**src/rtl/cpu_defs_pkg.sv**
```systemverilog
// cpu_defs_pkg: shared CPU definitions -- exception codes and the fetch-controller state type.
package cpu_defs_pkg;

    localparam logic [4:0] EX_INT  = 5'h00;
    localparam logic [4:0] EX_ADEL = 5'h04;
    localparam logic [4:0] EX_ADES = 5'h05;
    localparam logic [4:0] EX_SYS  = 5'h08;
    localparam logic [4:0] EX_BP   = 5'h09;
    localparam logic [4:0] EX_RI   = 5'h0a;
    localparam logic [4:0] EX_OV   = 5'h0c;

    typedef enum logic [1:0] {IDLE, ADDR, DATA, FULL} ifc_state_t;

    function automatic logic pc_misaligned(input logic [1:0] lo);
        return |lo;
    endfunction

endpackage

```
**src/rtl/ifc_out_buf.sv**
```systemverilog
// ifc_out_buf: one-entry pc/inst/ex holding register for the fetch stage output.
//  clk, rst_n         clock, asynchronous active-low reset
//  load               capture ld_pc/ld_inst/ld_ex and mark valid (wins over clear)
//  clear              empty the entry, all fields to 0
//  ld_pc/ld_inst/ld_ex  data to capture
//  valid/pc/inst/ex   buffered entry
module ifc_out_buf #(
    parameter int ADDR_W = 32,
    parameter int DATA_W = 32
) (
    input  logic              clk,
    input  logic              rst_n,
    input  logic              load,
    input  logic              clear,
    input  logic [ADDR_W-1:0] ld_pc,
    input  logic [DATA_W-1:0] ld_inst,
    input  logic              ld_ex,
    output logic              valid,
    output logic [ADDR_W-1:0] pc,
    output logic [DATA_W-1:0] inst,
    output logic              ex
);

    always_ff @(posedge clk or negedge rst_n) begin
        if (!rst_n) begin
            valid <= 1'b0;
            pc    <= '0;
            inst  <= '0;
            ex    <= 1'b0;
        end else if (load) begin
            valid <= 1'b1;
            pc    <= ld_pc;
            inst  <= ld_inst;
            ex    <= ld_ex;
        end else if (clear) begin
            valid <= 1'b0;
            pc    <= '0;
            inst  <= '0;
            ex    <= 1'b0;
        end
    end

endmodule

```
**src/rtl/inst_fetch_ctrl.sv**
```systemverilog
// inst_fetch_ctrl: IF-stage sequencer for a req/addr_ok/data_ok instruction bus, one request in flight.
//  clk, rst_n                 clock, asynchronous active-low reset
//  fetch_pc/valid/ready       next-PC handshake; ready means the PC was taken this cycle
//  flush                      kill everything in flight
//  out_valid/ready/pc/inst    buffered instruction toward ID
//  out_ex/excode/badvaddr     misaligned-fetch exception info
//  inst_req/addr/addr_ok      bus address phase
//  inst_rdata/data_ok         bus data phase
//  IFC_PERF_CNT_EN            adds perf_fetch_cnt (IF->ID handshakes) and perf_wait_cnt (cycles in ADDR/DATA)
module inst_fetch_ctrl
    import cpu_defs_pkg::*;
#(
    parameter int         ADDR_W      = 32,
    parameter int         DATA_W      = 32,
    parameter logic [4:0] EXCODE_ADEL = EX_ADEL
) (
    input  logic              clk,
    input  logic              rst_n,
    input  logic [ADDR_W-1:0] fetch_pc,
    input  logic              fetch_valid,
    output logic              fetch_ready,
    input  logic              flush,
    output logic              out_valid,
    input  logic              out_ready,
    output logic [ADDR_W-1:0] out_pc,
    output logic [DATA_W-1:0] out_inst,
    output logic              out_ex,
    output logic [4:0]        out_excode,
    output logic [ADDR_W-1:0] out_badvaddr,
    output logic              inst_req,
    output logic [ADDR_W-1:0] inst_addr,
    input  logic              inst_addr_ok,
    input  logic [DATA_W-1:0] inst_rdata,
    input  logic              inst_data_ok
`ifdef IFC_PERF_CNT_EN
    ,
    output logic [31:0]       perf_fetch_cnt,
    output logic [31:0]       perf_wait_cnt
`endif
);

    ifc_state_t state, state_nx;
    logic discard, discard_nx;
    logic accept, misalign, load_mem, load_ex, clear;

    assign fetch_ready = ~flush & ~discard & ((state == IDLE) | ((state == FULL) & out_ready));
    assign accept      = fetch_valid & fetch_ready;
    assign misalign    = pc_misaligned(fetch_pc[1:0]);
    assign load_mem    = (state == DATA) & inst_data_ok & ~discard & ~flush;
    assign load_ex     = accept & misalign;
    // Consuming the entry empties it; a same-cycle misaligned reload takes precedence inside the buffer.
    assign clear       = flush | ((state == FULL) & out_ready);
    assign inst_req    = (state == ADDR);

    always_comb begin
        state_nx = state;
        case (state)
            IDLE:    state_nx = accept ? (misalign ? FULL : ADDR) : IDLE;
            ADDR:    state_nx = inst_addr_ok ? DATA : ADDR;
            DATA:    state_nx = inst_data_ok ? ((discard | flush) ? IDLE : FULL) : DATA;
            FULL:    state_nx = flush ? IDLE : accept ? (misalign ? FULL : ADDR) : out_ready ? IDLE : FULL;
            default: state_nx = IDLE;
        endcase
    end

    // A flushed request still owns the bus until its data returns; discard remembers to drop it.
    assign discard_nx = (state == ADDR) ? (discard | flush) :
                        (state == DATA) ? (~inst_data_ok & (discard | flush)) : 1'b0;

    always_ff @(posedge clk or negedge rst_n) begin
        if (!rst_n) begin
            state     <= IDLE;
            discard   <= 1'b0;
            inst_addr <= '0;
        end else begin
            state   <= state_nx;
            discard <= discard_nx;
            if (accept & ~misalign)
                inst_addr <= fetch_pc;
        end
    end

    ifc_out_buf #(.ADDR_W(ADDR_W), .DATA_W(DATA_W)) u_buf (
        .clk     (clk),
        .rst_n   (rst_n),
        .load    (load_mem | load_ex),
        .clear   (clear),
        .ld_pc   (load_ex ? fetch_pc : inst_addr),
        .ld_inst (load_ex ? '0 : inst_rdata),
        .ld_ex   (load_ex),
        .valid   (out_valid),
        .pc      (out_pc),
        .inst    (out_inst),
        .ex      (out_ex)
    );

    assign out_excode   = out_ex ? EXCODE_ADEL : 5'd0;
    assign out_badvaddr = out_ex ? out_pc : '0;

`ifdef IFC_PERF_CNT_EN
    always_ff @(posedge clk or negedge rst_n) begin
        if (!rst_n) begin
            perf_fetch_cnt <= '0;
            perf_wait_cnt  <= '0;
        end else begin
            perf_fetch_cnt <= perf_fetch_cnt + 32'(out_valid & out_ready);
            perf_wait_cnt  <= perf_wait_cnt + 32'((state == ADDR) | (state == DATA));
        end
    end
`else
    // Performance counters not built.
`endif

endmodule
```
**config.mk**
```make
export PLATFORM = asap7
export DESIGN_NAME = inst_fetch_ctrl
export DESIGN_NICKNAME = d
export VERILOG_FILES = /design/src/rtl/cpu_defs_pkg.sv /design/src/rtl/ifc_out_buf.sv /design/src/rtl/inst_fetch_ctrl.sv
export SDC_FILE = /design/constraint.sdc
export NUM_CORES = 1
export LEC_CHECK = 0
export CORE_MARGIN = 1.2
export CORE_UTILIZATION = 45
export CORNER = TC
export DETAILED_ROUTE_END_ITERATION = 7
export DONT_BUFFER_PORTS = 1
export GPL_TIMING_DRIVEN = 0
export PLACE_DENSITY = 0.7
export SLEW_MARGIN = 25
export SYNTH_ARGS = -nofsm -noshare
export SYNTH_HDL_FRONTEND = slang
export SYNTH_SLANG_ARGS = --single-unit
```
**constraint.sdc**
```tcl
# times in ps, capacitances in fF
create_clock -name clk -period 380 [get_ports clk]
set_input_delay 57 -clock clk [delete_from_list [all_inputs] [get_ports clk]]
set_output_delay 57 -clock clk [all_outputs]
set_load 2 [all_outputs]
```
Word-level counts from Yosys, hierarchy flattened
Index checks and enable logic that the tools add are counted.
- equal/unequal tests: 3
- multiplexer cells: 21
- bitwise logic cells: 18
- reduce and logical (&&, ||, !) cells: 3
- operators with widths (kind ; count):
    32-bit 2-to-1 mux ; 6
    2-bit 2-to-1 mux ; 8
    1-bit bitwise AND ; 10
    2-bit one-hot mux with 4 select lines ; 1
    1-bit 2-to-1 mux ; 5
    2-bit equality test (second input constant) ; 2
    1-bit NOT ; 4
    1-bit OR ; 4
    3-bit 2-to-1 mux ; 1
    2-bit by 1-bit equality test with 1-bit output (second input constant) ; 1
    2-bit zero test ; 1
    2-bit nonzero test ; 1
    2-bit OR reduction ; 1
- register bits: 101
- bits of input ports: 71
- logic and storage cells: 52

Longest topological paths before layout
Gate-level depths: netlist of run 1.
- word-level depth: 8
- mapped depth: 7
- mapped depth without buffers: 4

Cells and area by module
Synthesis of run 1 repeated with hierarchy kept, for this count alone.
- cell total of the unflattened synthesis: 620
- area total of the unflattened synthesis: 86.357 µm²
- modules (own cells, without submodules) (module ; times used ; cells each ; area an instance (µm²) ; seq. area each (µm²)):
    ifc_out_buf ; 1 ; 287 ; 45.737 ; 25.019
    inst_fetch_ctrl ; 1 ; 333 ; 40.620 ; 13.268

Worst setup path before layout of run 1
No wires, ideal clock.
- kind: reg-to-reg
- start point: reg state[0]
- end point: reg u_buf.pc[0]
- setup time: 8.5 ps
- arrival time: 275.7 ps
- setup slack: 95.8 ps
- stages on the path, launching flop included: 8
- buffers on the path: 3
- period minus slack after synthesis: 284.2 ps
- cell sequence: DFFASRHQNx1 OR2x2 OA21x2 BUFx6f OA211x2 BUFx6f BUFx6f AO222x2
- cells in the longest elaborated chain, start to end: 8
- elaborated cells on any way between the ends: 16
- those cells by class: eq/ne (2); mux (2); bitwise (10); reduce/logical (2)
- RTL lines (item ; RTL line ; source):
    start: declaration ; inst_fetch_ctrl.sv:42 ; ifc_state_t state, state_nx;
    start signal: assignment ; inst_fetch_ctrl.sv:76 ; state <= state_nx;
    2-bit equality test ; inst_fetch_ctrl.sv:46, inst_fetch_ctrl.sv:52 ;
    1-bit bitwise AND ; inst_fetch_ctrl.sv:46, inst_fetch_ctrl.sv:52 ;
    1-bit OR ; inst_fetch_ctrl.sv:46 ; assign fetch_ready = ~flush & ~discard & ((state == IDLE) | ((state == FULL) & out_ready));
    1-bit bitwise AND ; inst_fetch_ctrl.sv:46 ;
    1-bit bitwise AND ; inst_fetch_ctrl.sv:47 ; assign accept = fetch_valid & fetch_ready;
    1-bit bitwise AND ; inst_fetch_ctrl.sv:50 ; assign load_ex = accept & misalign;
    32-bit 2-to-1 mux or 1-bit OR (tied branches) ; inst_fetch_ctrl.sv:88, inst_fetch_ctrl.sv:86 ;
    32-bit 2-to-1 mux or 2-bit nonzero test (tied branches) ; - ;
    end signal: assignment ; ifc_out_buf.sv:32 ; pc <= ld_pc;
    end: declaration ; ifc_out_buf.sv:19 ; output logic [ADDR_W-1:0] pc,
Parallel ways exist; a longest one is shown, timed or not.
A chain may end at the register's enable or synchronous reset.

Worst setup path after layout of run 1
- start point: reg state[0]
- end point: out fetch_ready
- cells in the longest elaborated chain, start to end: 4
- elaborated cells on any way between the ends: 5
- those cells by class: eq/ne (1); bitwise (3); reduce/logical (1)
- RTL lines (item ; RTL line ; source):
    2-bit equality test ; inst_fetch_ctrl.sv:46 ;
    1-bit bitwise AND ; inst_fetch_ctrl.sv:46 ;
    1-bit OR (*) ; inst_fetch_ctrl.sv:46 ;
    1-bit bitwise AND (*) ; inst_fetch_ctrl.sv:46 ;
    end: declaration ; inst_fetch_ctrl.sv:21 ; output logic fetch_ready,
Every way passes the cells marked *; elsewhere a longest branch is shown, timed or not.

==> metrics.md, run 1 <==
| Metric | Value |
|---|---|
| CTS tree | `built` |
| Fill cells | `between 700 and 800` |
| Core Footprint | `between 100 and 150 µm²` |
| Async set or reset register ratio after synthesis | `1.00` |
| Top post-synthesis cells by area | `DFFASRHQNx1 57%, AO222x2 8.3%, INVx1 6.7%` |
| Final period util | `0.955` |
| Kind of critical path | `reg2out` |
| Synth Area per Inst | `around 0.16 µm²` |
| Synth cell types | `27` |
| Final setup vio count | `0` |
| Cell Area, Synth | `about 68 µm²` |
| Row count | `between 40 and 50` |
| ANT nets after route | `0` |
| H-tree depth | `3` |
| Reg area | `roughly 38 µm²` |
| Fin. max-slew vios | `0` |
| Port bufs | `0` |
| Sum of negative setup slack | `0 ps` |
| R2r setup slk | `71 ps` |
| Residual DRC count | `0` |
| Drt first pass iters | `4` |
| P_leak | `around 49 nW` |
| Arrival @ worst endpoint | `between 300 and 400 ps` |
| Max frequency | `2760 MHz` |
| Sw Ratio | `0.411` |
| P_sw | `~0.00045 W` |
| Worst Tran Pin Value | `approximately 160 ps` |
| Clock power share | `0.171` |
| Worst Skew | `between 4 and 5 ps` |
| WL/cell | `between 2 and 3 µm` |
| Latest clock arrival within the worst-skew pair | `between 60 and 70 ps` |
| Die height | `14.7 µm` |
| Horiz. Die Dim | `between 10 and 15 µm` |
| Max-cap viol count | `0` |
| Antenna diode count | `0` |
| Routed via count | `between 5000 and 6000` |
| Post-synthesis sequential area ratio | `0.567` |
| Maximum fanout along the worst path | `10` |
| Inserted Clock Buffers | `9` |
| Share of the synthesized area in the top cell type | `0.567` |
| Maximum buffer depth of the clock tree | `2` |
| Multi-input logic area | `~22 µm²` |
| VDD IR max | `3.16 mV` |
| Post-route minimum period | `363 ps` |
| Pint | `between 0.0006 and 0.0007 W` |
| Largest net degree at the start of global routing | `roughly 100` |
| Share of layout cells above drive strength 1 | `0.312` |
| First-pass GRT wire length | `about 2700 µm` |
| CTS root buf | `BUFx4` |
| Clk slew on worst S/H paths | `31 ps` |
| Setup crit start kind | `flop` |
| Final Hold Violating Endpoints | `0` |
| P per Cell Area | `~13000 mW/mm²` |
| Register bit total from synthesis | `101` |
| Outcome | `finished clean` |
| Initial core utilization | `0.466` |
| GPL Wtd Cong | `about 0.57` |
| Overall Global Routing Usage | `0.102` |
| Post-CTS Setup Bufs | `0` |
| Routed WL | `roughly 1800 µm` |
| 1st-iter DRT viols | `about 160` |
| Yosys warning count | `1` |
| Reg power frac | `0.413` |
| Worst Hold Class | `in2reg` |
| Final net count | `682` |
| Post-DP HPWL | `about 1300 µm` |
| Via density per instance | `~7.3` |
| Area Overhead vs Synth | `20.8%` |
| CTS Hold Bufs | `66` |
| Synth area leader | `DFFASRHQNx1` |
| Vias in the first global route | `4685` |
| Clk sinks | `101` |
| Logic pwr share | `0.416` |
| Slew headroom | `0.487` |
| Hold slack final | `about 6.6 ps` |
| Predominant post-synthesis flop cell | `DFFASRHQNx1` |
| Crit path required time | `323 ps` |
| Ports | `approximately 210` |
| Gr ovfl total | `0` |
| Die Footprint | `~210 µm²` |
| Crit path capture type | `output port` |
| RSZ-0062 raised after global routing | `false` |
| Cells after Synth | `between 400 and 500` |
## through the flow
step / utilization / worst slack (ps) / total power [W] / area, µm² / std cells
4_1_cts: 0.563 / 15.3 / 0.00109 / 81.6 / 704
6_report: 0.563 / 17.1 / 0.00109 / 81.6 / 704
3_5_place_dp: 0.515 / 80.4 / 0.000893 / 74.6 / 622
5_1_grt: 0.563 / 3.70 / 0.00113 / 81.6 / 704
3_3_place_gp: 0.515 / 80.8 / 0.000888 / 74.6 / 622
2_1_floorplan: - / 95.8 / 0.000828 / 72.1 / 534
## logic make-up (layout without fill, tap and decap cells)
| family | Yosys count | count (layout) | share of synthesized area |
|---|---|---|---|
| other | 2 | 105 | 0.00129 |
| AOI/OAI and AO/OA | 108 | 108 | 0.214 |
| buffers and inverters | 141 | 223 | 0.113 |
| and+or+nand+nor | 79 | 79 | 0.106 |
| DFF | 101 | 101 | 0.567 |
## state kept, by name, indices dropped and copies added, names as in the netlist
signal       count
u_buf.valid      1
discard          1
u_buf.pc        32
u_buf.ex         1
u_buf.inst      32
state            2
inst_addr       32
## worst max-delay path: stages, from the launching register on
cell and delay [ps]:
DFFASRHQNx1 88, OR2x2 39, OA21x2 26, BUFx6f 22
BUFx2 36, NOR3x1 26
## layout by cell type, fill, tap and decap left out, drive strengths merged
cell type / Yosys / layout
BUF: 37 / 115
INV: 104 / 107
DFFASRHQN: 101 / 101
TIEHI: 1 / 101
NOR2: 37 / 37
OA21: 35 / 35
OR3: 32 / 32
AO222: 32 / 32
AO22: 32 / 32
TIELO: 1 / 4
AO21: 3 / 3
NAND2: 2 / 2
NOR3: 2 / 2
AND2: 1 / 1
OR2: 1 / 1
AOI21: 1 / 1
AOI211: 1 / 1
AND5: 1 / 1
AND3: 1 / 1
OA22: 1 / 1
OR4: 1 / 1
OA33: 1 / 1
OR5: 1 / 1
OA211: 1 / 1
OAI21: 1 / 1
CKINVDC: 0 / 1
## worst paths after layout
path                                start             end  depth (start not counted)
max in group asynchronous           rst_n  u_buf.inst[27]                          2
max                              state[0]     fetch_ready                          5
min                        inst_rdata[23]  u_buf.inst[23]                          2
max reg2reg                      state[0]     u_buf.pc[8]                          7
min reg2reg                  inst_addr[0]    inst_addr[0]                          1
min in group asynchronous           rst_n     u_buf.pc[7]                          2
## synthesized netlist by cell type (2+ instances only)
cell and count:
AO21x1 3, AO222x2 32, AO22x1 32, BUFx2 32, BUFx6f 5, DFFASRHQNx1 101
INVx1 103, NAND2x1 2, NOR2x1 37, NOR3x1 2, OA21x2 35, OR3x1 32
## layer usage
layer	wire, µm	track usage
M2	586	0.219
M3	828	0.195
M4	259	0.0400
M5	162	0.0489
M6	0	0
M7	0	0
## power by group through the flow
stage	Clock, W	Sequential (W)	Combinational, W
final	0.000186	0.000449	0.000453
after global routing	0.000197	0.000455	0.000475
after CTS	0.000188	0.000449	0.000455
after detailed placement	0	0.000459	0.000434
after global placement	0	0.000457	0.000431
after floorplan	0	0.000453	0.000375
## cell type report
type	instances	share of cell area
Clock buffer	12	0.0171
Inverter	104	0.0559
Tie cell	105	0.0563
Sequential cell	101	0.469
Tap cell	88	0.0314
Timing Repair Buffer	66	0.0602
Buffer	37	0.0375
Multi-Input combinational cell	187	0.264
Clock inverter	4	0.00804
Power figures use the tool's default switching activity.
==> run 2: changes to the inputs <==
--- a/config.mk
+++ b/config.mk
@@ -5,6 +5,7 @@
 export SDC_FILE = /design/constraint.sdc
 export NUM_CORES = 1
 export LEC_CHECK = 0
+export ABC_AREA = 1
 export CORE_MARGIN = 1.2
 export CORE_UTILIZATION = 45
 export CORNER = TC
==> run 2 against run 1 <==
  * Worst setup slack better by 16 ps
  * Largest power group unchanged
  * Flip-flop and latch count stayed put
  * Total power is 8.0% lower
  * Cell count is 22% higher
  * First-iteration DRC count is 15% lower
  * Critical path type unchanged
  * Via count is 13% higher
  * Register-to-register slack worse by 29 ps
  * Sequential power is 8.7% lower
  * Clock skew hardly changed
  * Die area is 13% higher
  * Synthesized area is 15% higher
  * Non-clock buffer count is 1 higher
  * Highest routed layer unchanged
==> metrics.md, run 2 <==
| Metric | Value |
|---|---|
| Outcome | `finished clean` |
| Slew headroom | `0.473` |
| 1st-iter DRT viols | `135` |
| P_sw | `~0.00045 W` |
| ANT nets after route | `0` |
| Vias in the first global route | `around 5400` |
| P_leak | `60.3 nW` |
| Maximum fanout along the worst path | `10` |
| Row count | `48` |
| Clk sinks | `about 100` |
| Grt M2 use | `0.209` |
| Cells after DPL | `781` |
| RSZ-0062 raised after global routing | `false` |
| Worst Hold Class | `in2reg` |
| WL/cell | `2.27 µm` |
| Worst Skew | `4.53 ps` |
| Kind of critical path | `reg2out` |
| Post-DP HPWL | `between 1000 and 1500 µm` |
| Sw Ratio | `0.445` |
| Arrival @ worst endpoint | `slightly below 300 ps` |
| Worst Tran Pin Value | `168 ps` |
| Maximum buffer depth of the clock tree | `2` |
| Routed wl M3 | `approximately 900 µm` |
| Area Overhead vs Synth | `17.5%` |
| M4 GRT Util | `0.0374` |
| Clock power share | `0.176` |
| Clk slew on worst S/H paths | `approximately 30 ps` |
| Max frequency | `between 2000 and 3000 MHz` |
| Share of layout cells above drive strength 1 | `0.166` |
| Post-synthesis sequential area ratio | `0.491` |
| Initial core utilization | `0.460` |
| Grt peak-use layer | `M2` |
| Residual DRC count | `0` |
| Critical path's top delay family | `flip-flops` |
| M4 WL | `213 µm` |
| Max-cap viol count | `0` |
| Top cells by count, synth | `117 x INVx1, 101 x DFFASRHQNx1, 84 x NOR2x1, 66 x OAI21x1, 55 x AND3x1` |
| Gr ovfl total | `0` |
| Setup crit start kind | `flop` |
| Regs by FF count | `inst_addr x32, u_buf.inst x32, u_buf.pc x32` |
| Horiz. Die Dim | `between 15 and 20 µm` |
| Commonest non-fill, non-tap cell in the layout | `INVx1` |
| CP max stage cell | `DFFASRHQNx1` |
| Routed via count | `5809` |
| Final Hold Violating Endpoints | `0` |
| Largest net degree at the start of global routing | `around 100` |
| CTS root buf | `BUFx4` |
| CP bufs+invs | `2` |
| Core Footprint | `roughly 170 µm²` |
| Antenna diode count | `0` |
| Cells after Synth | `~580` |
| Cell Area, Synth | `78.0 µm²` |
| CTS tree | `built` |
| Most frequent cells in the layout | `117 x INVx1, 101 x DFFASRHQNx1, 101 x TIEHIx1` |
| VDD IR max | `between 3 and 4 mV` |
| Synth Area per Inst | `around 0.13 µm²` |
| Async set or reset register ratio after synthesis | `1.00` |
| GPL Wtd Cong | `approximately 0.58` |
| Inserted Clock Buffers | `9` |
| Reg power frac | `0.410` |
| R2R depth | `7` |
| Overall Global Routing Usage | `0.0966` |
| Crit path required time | `323 ps` |
| Grt M3 use | `0.179` |
| Ports | `208` |
| Yosys warning count | `1` |
| Final period util | `0.912` |
| Fin. max-slew vios | `0` |
| Final setup vio count | `0` |
| Final net count | `830` |
| Final core occ | `0.541` |
| Top post-synthesis cells by area | `DFFASRHQNx1 49%, OAI21x1 9.9%, NOR2x1 9.4%` |
| Die height | `~16 µm` |
| Crit path largest cell delay | `around 88 ps` |
| Finished Layout Cells | `859` |
| Crit path capture type | `output port` |
| Via density per instance | `6.76` |
| Share of the synthesized area in the top cell type | `0.491` |
| Fill cells | `902` |
| Logic pwr share | `0.414` |
| H-tree depth | `3` |
| Wire length on M2 | `679 µm` |
| Pint | `roughly 0.00056 W` |
| Sum of negative setup slack | `0 ps` |
| Latest clock arrival within the worst-skew pair | `roughly 66 ps` |
| P per Cell Area | `roughly 11000 mW/mm²` |
| Most numerous cell in the Yosys netlist | `INVx1` |
| Register bit total from synthesis | `101` |
| Instance count on the critical path | `4` |
| First-pass GRT wire length | `between 2000 and 3000 µm` |
| Pwr Total | `between 0.001 and 0.0015 W` |
| Drt first pass iters | `4` |
| Predominant post-synthesis flop cell | `DFFASRHQNx1` |
| Crit path cell chain | `AND2x4, INVx1, AOI21x1, BUFx3` |
| Hold path cells | `3` |
| Post-route minimum period | `between 300 and 400 ps` |
| Synth area leader | `DFFASRHQNx1` |
| Port bufs | `0` |
| Routed WL | `~2000 µm` |
| Synth cell types | `22` |
| Die Footprint | `between 200 and 250 µm²` |
## run 2: changes by cell type in the layout (fill, tap and decap cells not counted), sizes merged, moves of 23 or more
cell and change:
AND3 +54, AO222 -32, NOR2 +47, NAND2 +39
OR3 -30, OAI21 +65, OA21 -33, AND4 +23
AO22 -32, AO21 +29
## run 2: final cells by class
cell class	instances	area [µm²]	area share
clock inverter	3	0.233	0.00255
tie	105	4.59	0.0501
timing repair buffer	63	4.69	0.0512
inverter	117	5.12	0.0558
sequential	101	38.3	0.418
tap	96	2.80	0.0305
multi-input combinational	321	31.0	0.338
buffer	41	3.46	0.0377
clock buffer	12	1.44	0.0158
## run 2: per-stage QoR
stage / setup slack (ps) / hold WS, ps / area [µm²]
2_1_floorplan: 87.1 / 35.8 / 82.5
3_3_place_gp: 50.4 / 37.9 / 85.3
3_5_place_dp: 45.0 / 37.9 / 85.3
4_1_cts: 31.9 / 0.144 / 90.5
5_1_grt: 19.2 / 0.273 / 91.6
6_report: 33.5 / 1.72 / 91.6
## run 2: worst register-to-register path: stages, from the launching register on
cell	delay, ps
DFFASRHQNx1	88
INVx1	28
AND3x1	46
AND2x2	45
AOI21x1	30
NAND2x2	46
BUFx6f	38
OAI21x1	14
## run 2: routing by layer
layer	up-vias	part of all wire
M1	2053	-
M2	3112	0.35
M3	497	0.46
M4	147	0.11
M5	0	0.086
M6	0	0
M7	-	0
## run 2: power by group through the flow
stage	sequential (W)	combinational, W	clock [W]
CTS	0.000411	0.000415	0.000179
finish	0.000410	0.000415	0.000176
detailed placement	0.000419	0.000398	0
floorplan	0.000412	0.000345	0
global route	0.000416	0.000438	0.000188
global placement	0.000417	0.000393	0
## run 2: final timing paths
path | start | slack, ps | endpoint
min in group asynchronous | rst_n | 12 | inst_addr[8]
worst min register to register | u_buf.inst[7] | 55 | u_buf.inst[7]
worst min-delay path | fetch_pc[18] | 2 | u_buf.pc[18]
worst max-delay path | state[1] | 34 | fetch_ready
worst max register to register | state[1] | 42 | u_buf.inst[11]
max in group asynchronous | rst_n | 310 | inst_addr[23]
## run 2: repair_timing
item / CTS / global route
setup buffers: 0 / 0
endpoints found under the hold margin: 148 / 20
hold buffers: 48 / 15
## run 2: cell families after synthesis
logic type	after synthesis	share of synthesized area
simple gates	214	0.250
flops	101	0.491
other cells	2	0.00112
buf+inv	158	0.110
compound gates	107	0.148
==> run 3: changes to the inputs <==
--- a/config.mk
+++ b/config.mk
@@ -5,13 +5,13 @@
 export SDC_FILE = /design/constraint.sdc
 export NUM_CORES = 1
 export LEC_CHECK = 0
-export ABC_AREA = 1
 export CORE_MARGIN = 1.2
 export CORE_UTILIZATION = 45
 export CORNER = TC
 export DETAILED_ROUTE_END_ITERATION = 7
 export DONT_BUFFER_PORTS = 1
 export GPL_TIMING_DRIVEN = 0
+export HOLD_SLACK_MARGIN = 2.0
 export PLACE_DENSITY = 0.7
 export SLEW_MARGIN = 25
 export SYNTH_ARGS = -nofsm -noshare
==> run 3 against run 2 <==
  * Total power grew 8.7%
  * Sequential share of layout area rose by 5.0 points
  * Core utilization rose by 2.3 points
  * Sequential power up 9.5%
  * Clock skew down 0.13 ps
  * Wire length is 5.6% lower
  * Largest cell class unchanged
==> metrics.md, run 3 (synthesized netlist as in run 1, its figures left out) <==
| Metric | Value |
|---|---|
| Routed wl M3 | `approximately 830 µm` |
| GPL Wtd Cong | `0.569` |
| Kind of critical path | `reg2out` |
| Final net count | `between 600 and 700` |
| Commonest non-fill, non-tap cell in the layout | `INVx1` |
| Ports | `~210` |
| Post-DP HPWL | `around 1300 µm` |
| Hold path cells | `2` |
| P_sw | `0.000447 W` |
| P_leak | `between 40 and 50 nW` |
| Crit path required time | `between 300 and 400 ps` |
| R2R depth | `7` |
| Routed WL | `between 1500 and 2000 µm` |
| M4 WL | `approximately 260 µm` |
| Fill cells | `757` |
| Core Footprint | `~140 µm²` |
| Max frequency | `between 2000 and 3000 MHz` |
| Residual DRC count | `0` |
| Post-CTS Setup Bufs | `0` |
| Pint | `0.000642 W` |
| Finished Layout Cells | `706` |
| 1st-iter DRT viols | `between 150 and 200` |
| Antenna diode count | `0` |
| Maximum buffer depth of the clock tree | `2` |
| Crit path capture type | `output port` |
| Worst Hold Class | `in2reg` |
| Final core occ | `0.564` |
| Logic pwr share | `0.417` |
| Maximum fanout along the worst path | `10` |
| Gr ovfl total | `0` |
| Inserted Clock Buffers | `9` |
| Clk sinks | `101` |
| Worst Tran Pin Value | `171 ps` |
| Arrival @ worst endpoint | `306 ps` |
| Wire length on M2 | `slightly below 600 µm` |
| Port bufs | `0` |
| Initial core utilization | `0.466` |
| Worst Skew | `between 4 and 5 ps` |
| Most frequent cells in the layout | `103 x INVx1, 101 x DFFASRHQNx1, 101 x TIEHIx1` |
| Setup crit start kind | `flop` |
| CTS root buf | `BUFx4` |
| Reg area | `38.3 µm²` |
| Clk slew on worst S/H paths | `between 30 and 40 ps` |
| Latest clock arrival within the worst-skew pair | `between 60 and 70 ps` |
| Fin. max-slew vios | `0` |
| Overall Global Routing Usage | `0.102` |
| Via density per instance | `roughly 7.3` |
| CTS tree | `built` |
| Die height | `about 15 µm` |
| Regs by FF count | `inst_addr x32, u_buf.inst x32, u_buf.pc x32` |
| Cells after DPL | `between 600 and 700` |
| Post-route minimum period | `363 ps` |
| P per Cell Area | `13300 mW/mm²` |
| ANT nets after route | `0` |
| Final setup vio count | `0` |
| CTS Hold Bufs | `66` |
| Max-cap viol count | `0` |
| WL/cell | `~2.6 µm` |
| Row count | `44` |
| Slew headroom | `0.466` |
| Horiz. Die Dim | `~15 µm` |
| Clock power share | `0.170` |
| Sw Ratio | `0.411` |
| Hold slack final | `just under 7 ps` |
| Area Overhead vs Synth | `21.0%` |
| Outcome | `finished clean` |
| Drt first pass iters | `4` |
| Die Footprint | `around 210 µm²` |
| VDD IR max | `3.17 mV` |
| RSZ-0062 raised after global routing | `false` |
| First-pass GRT wire length | `between 2000 and 3000 µm` |
| Largest net degree at the start of global routing | `around 100` |
| H-tree depth | `3` |
| Final Hold Violating Endpoints | `0` |
| Sum of negative setup slack | `0 ps` |
| Vias in the first global route | `4685` |
| Final period util | `0.955` |
| Reg power frac | `0.413` |
| Multi-input logic area | `~22 µm²` |
| Routed via count | `between 5000 and 6000` |
| Share of layout cells above drive strength 1 | `0.314` |
## run 3: cell count changes in the layout (fill, tap and decap cells not counted), moves of 5 or more
cell     previous run  this run
AND4x1             23         0
OA21x2              2        35
OAI21x1            66         1
NAND2x1            40         2
AOI21x1             6         1
AO21x1             32         3
BUFx2              95       100
INVx1             117       103
AO222x2             0        32
NOR2x1             84        37
AO22x1              0        32
AND3x1             55         1
OR3x1               2        32
## run 3: layout make-up
type	instances	share of cell area
Tap cell	88	0.0314
Sequential cell	101	0.468
Buffer	37	0.0374
Tie cell	105	0.0562
Clock inverter	4	0.00802
Timing Repair Buffer	68	0.0619
Multi-Input combinational cell	187	0.264
Inverter	104	0.0558
Clock buffer	12	0.0171
## run 3: critical path: stages (launching register included)
cell and delay [ps]:
DFFASRHQNx1 88, OR2x2 39, OA21x2 26, BUFx6f 22, BUFx2 36, NOR3x1 26
## run 3: power groups by stage
stage / clock network (W) / registers [W] / logic, W
6_report: 0.000185 / 0.000449 / 0.000454
3_3_place_gp: 0 / 0.000457 / 0.000431
4_1_cts: 0.000188 / 0.000449 / 0.000455
5_1_grt: 0.000197 / 0.000455 / 0.000476
3_5_place_dp: 0 / 0.000459 / 0.000434
2_1_floorplan: 0 / 0.000453 / 0.000375
## run 3: final timing paths
path / slack (ps) / endpoint / start
min: 7 / u_buf.inst[23] / inst_rdata[23]
max reg2reg: 70 / u_buf.pc[8] / state[0]
min in group asynchronous: 13 / u_buf.pc[7] / rst_n
min reg2reg: 59 / inst_addr[0] / inst_addr[0]
max in group asynchronous: 307 / u_buf.inst[24] / rst_n
max: 17 / fetch_ready / state[0]
## run 3: through the flow
stage | power, W | instance area [µm²] | setup slack, ps
2_1_floorplan | 0.000828 | 72.1 | 95.8
3_3_place_gp | 0.000888 | 74.6 | 80.8
3_5_place_dp | 0.000893 | 74.6 | 80.4
4_1_cts | 0.00109 | 81.6 | 15.3
5_1_grt | 0.00113 | 81.8 | 3.70
6_report | 0.00109 | 81.8 | 17.2
## run 3: metal layers
layer | up-vias | track usage | share of wire
M3 | 520 | 0.195 | 0.45
M5 | 0 | 0.0489 | 0.087
M1 | 1697 | - | -
M2 | 2805 | 0.219 | 0.32
M6 | 0 | 0 | 0
M7 | - | 0 | 0
M4 | 141 | 0.0400 | 0.14
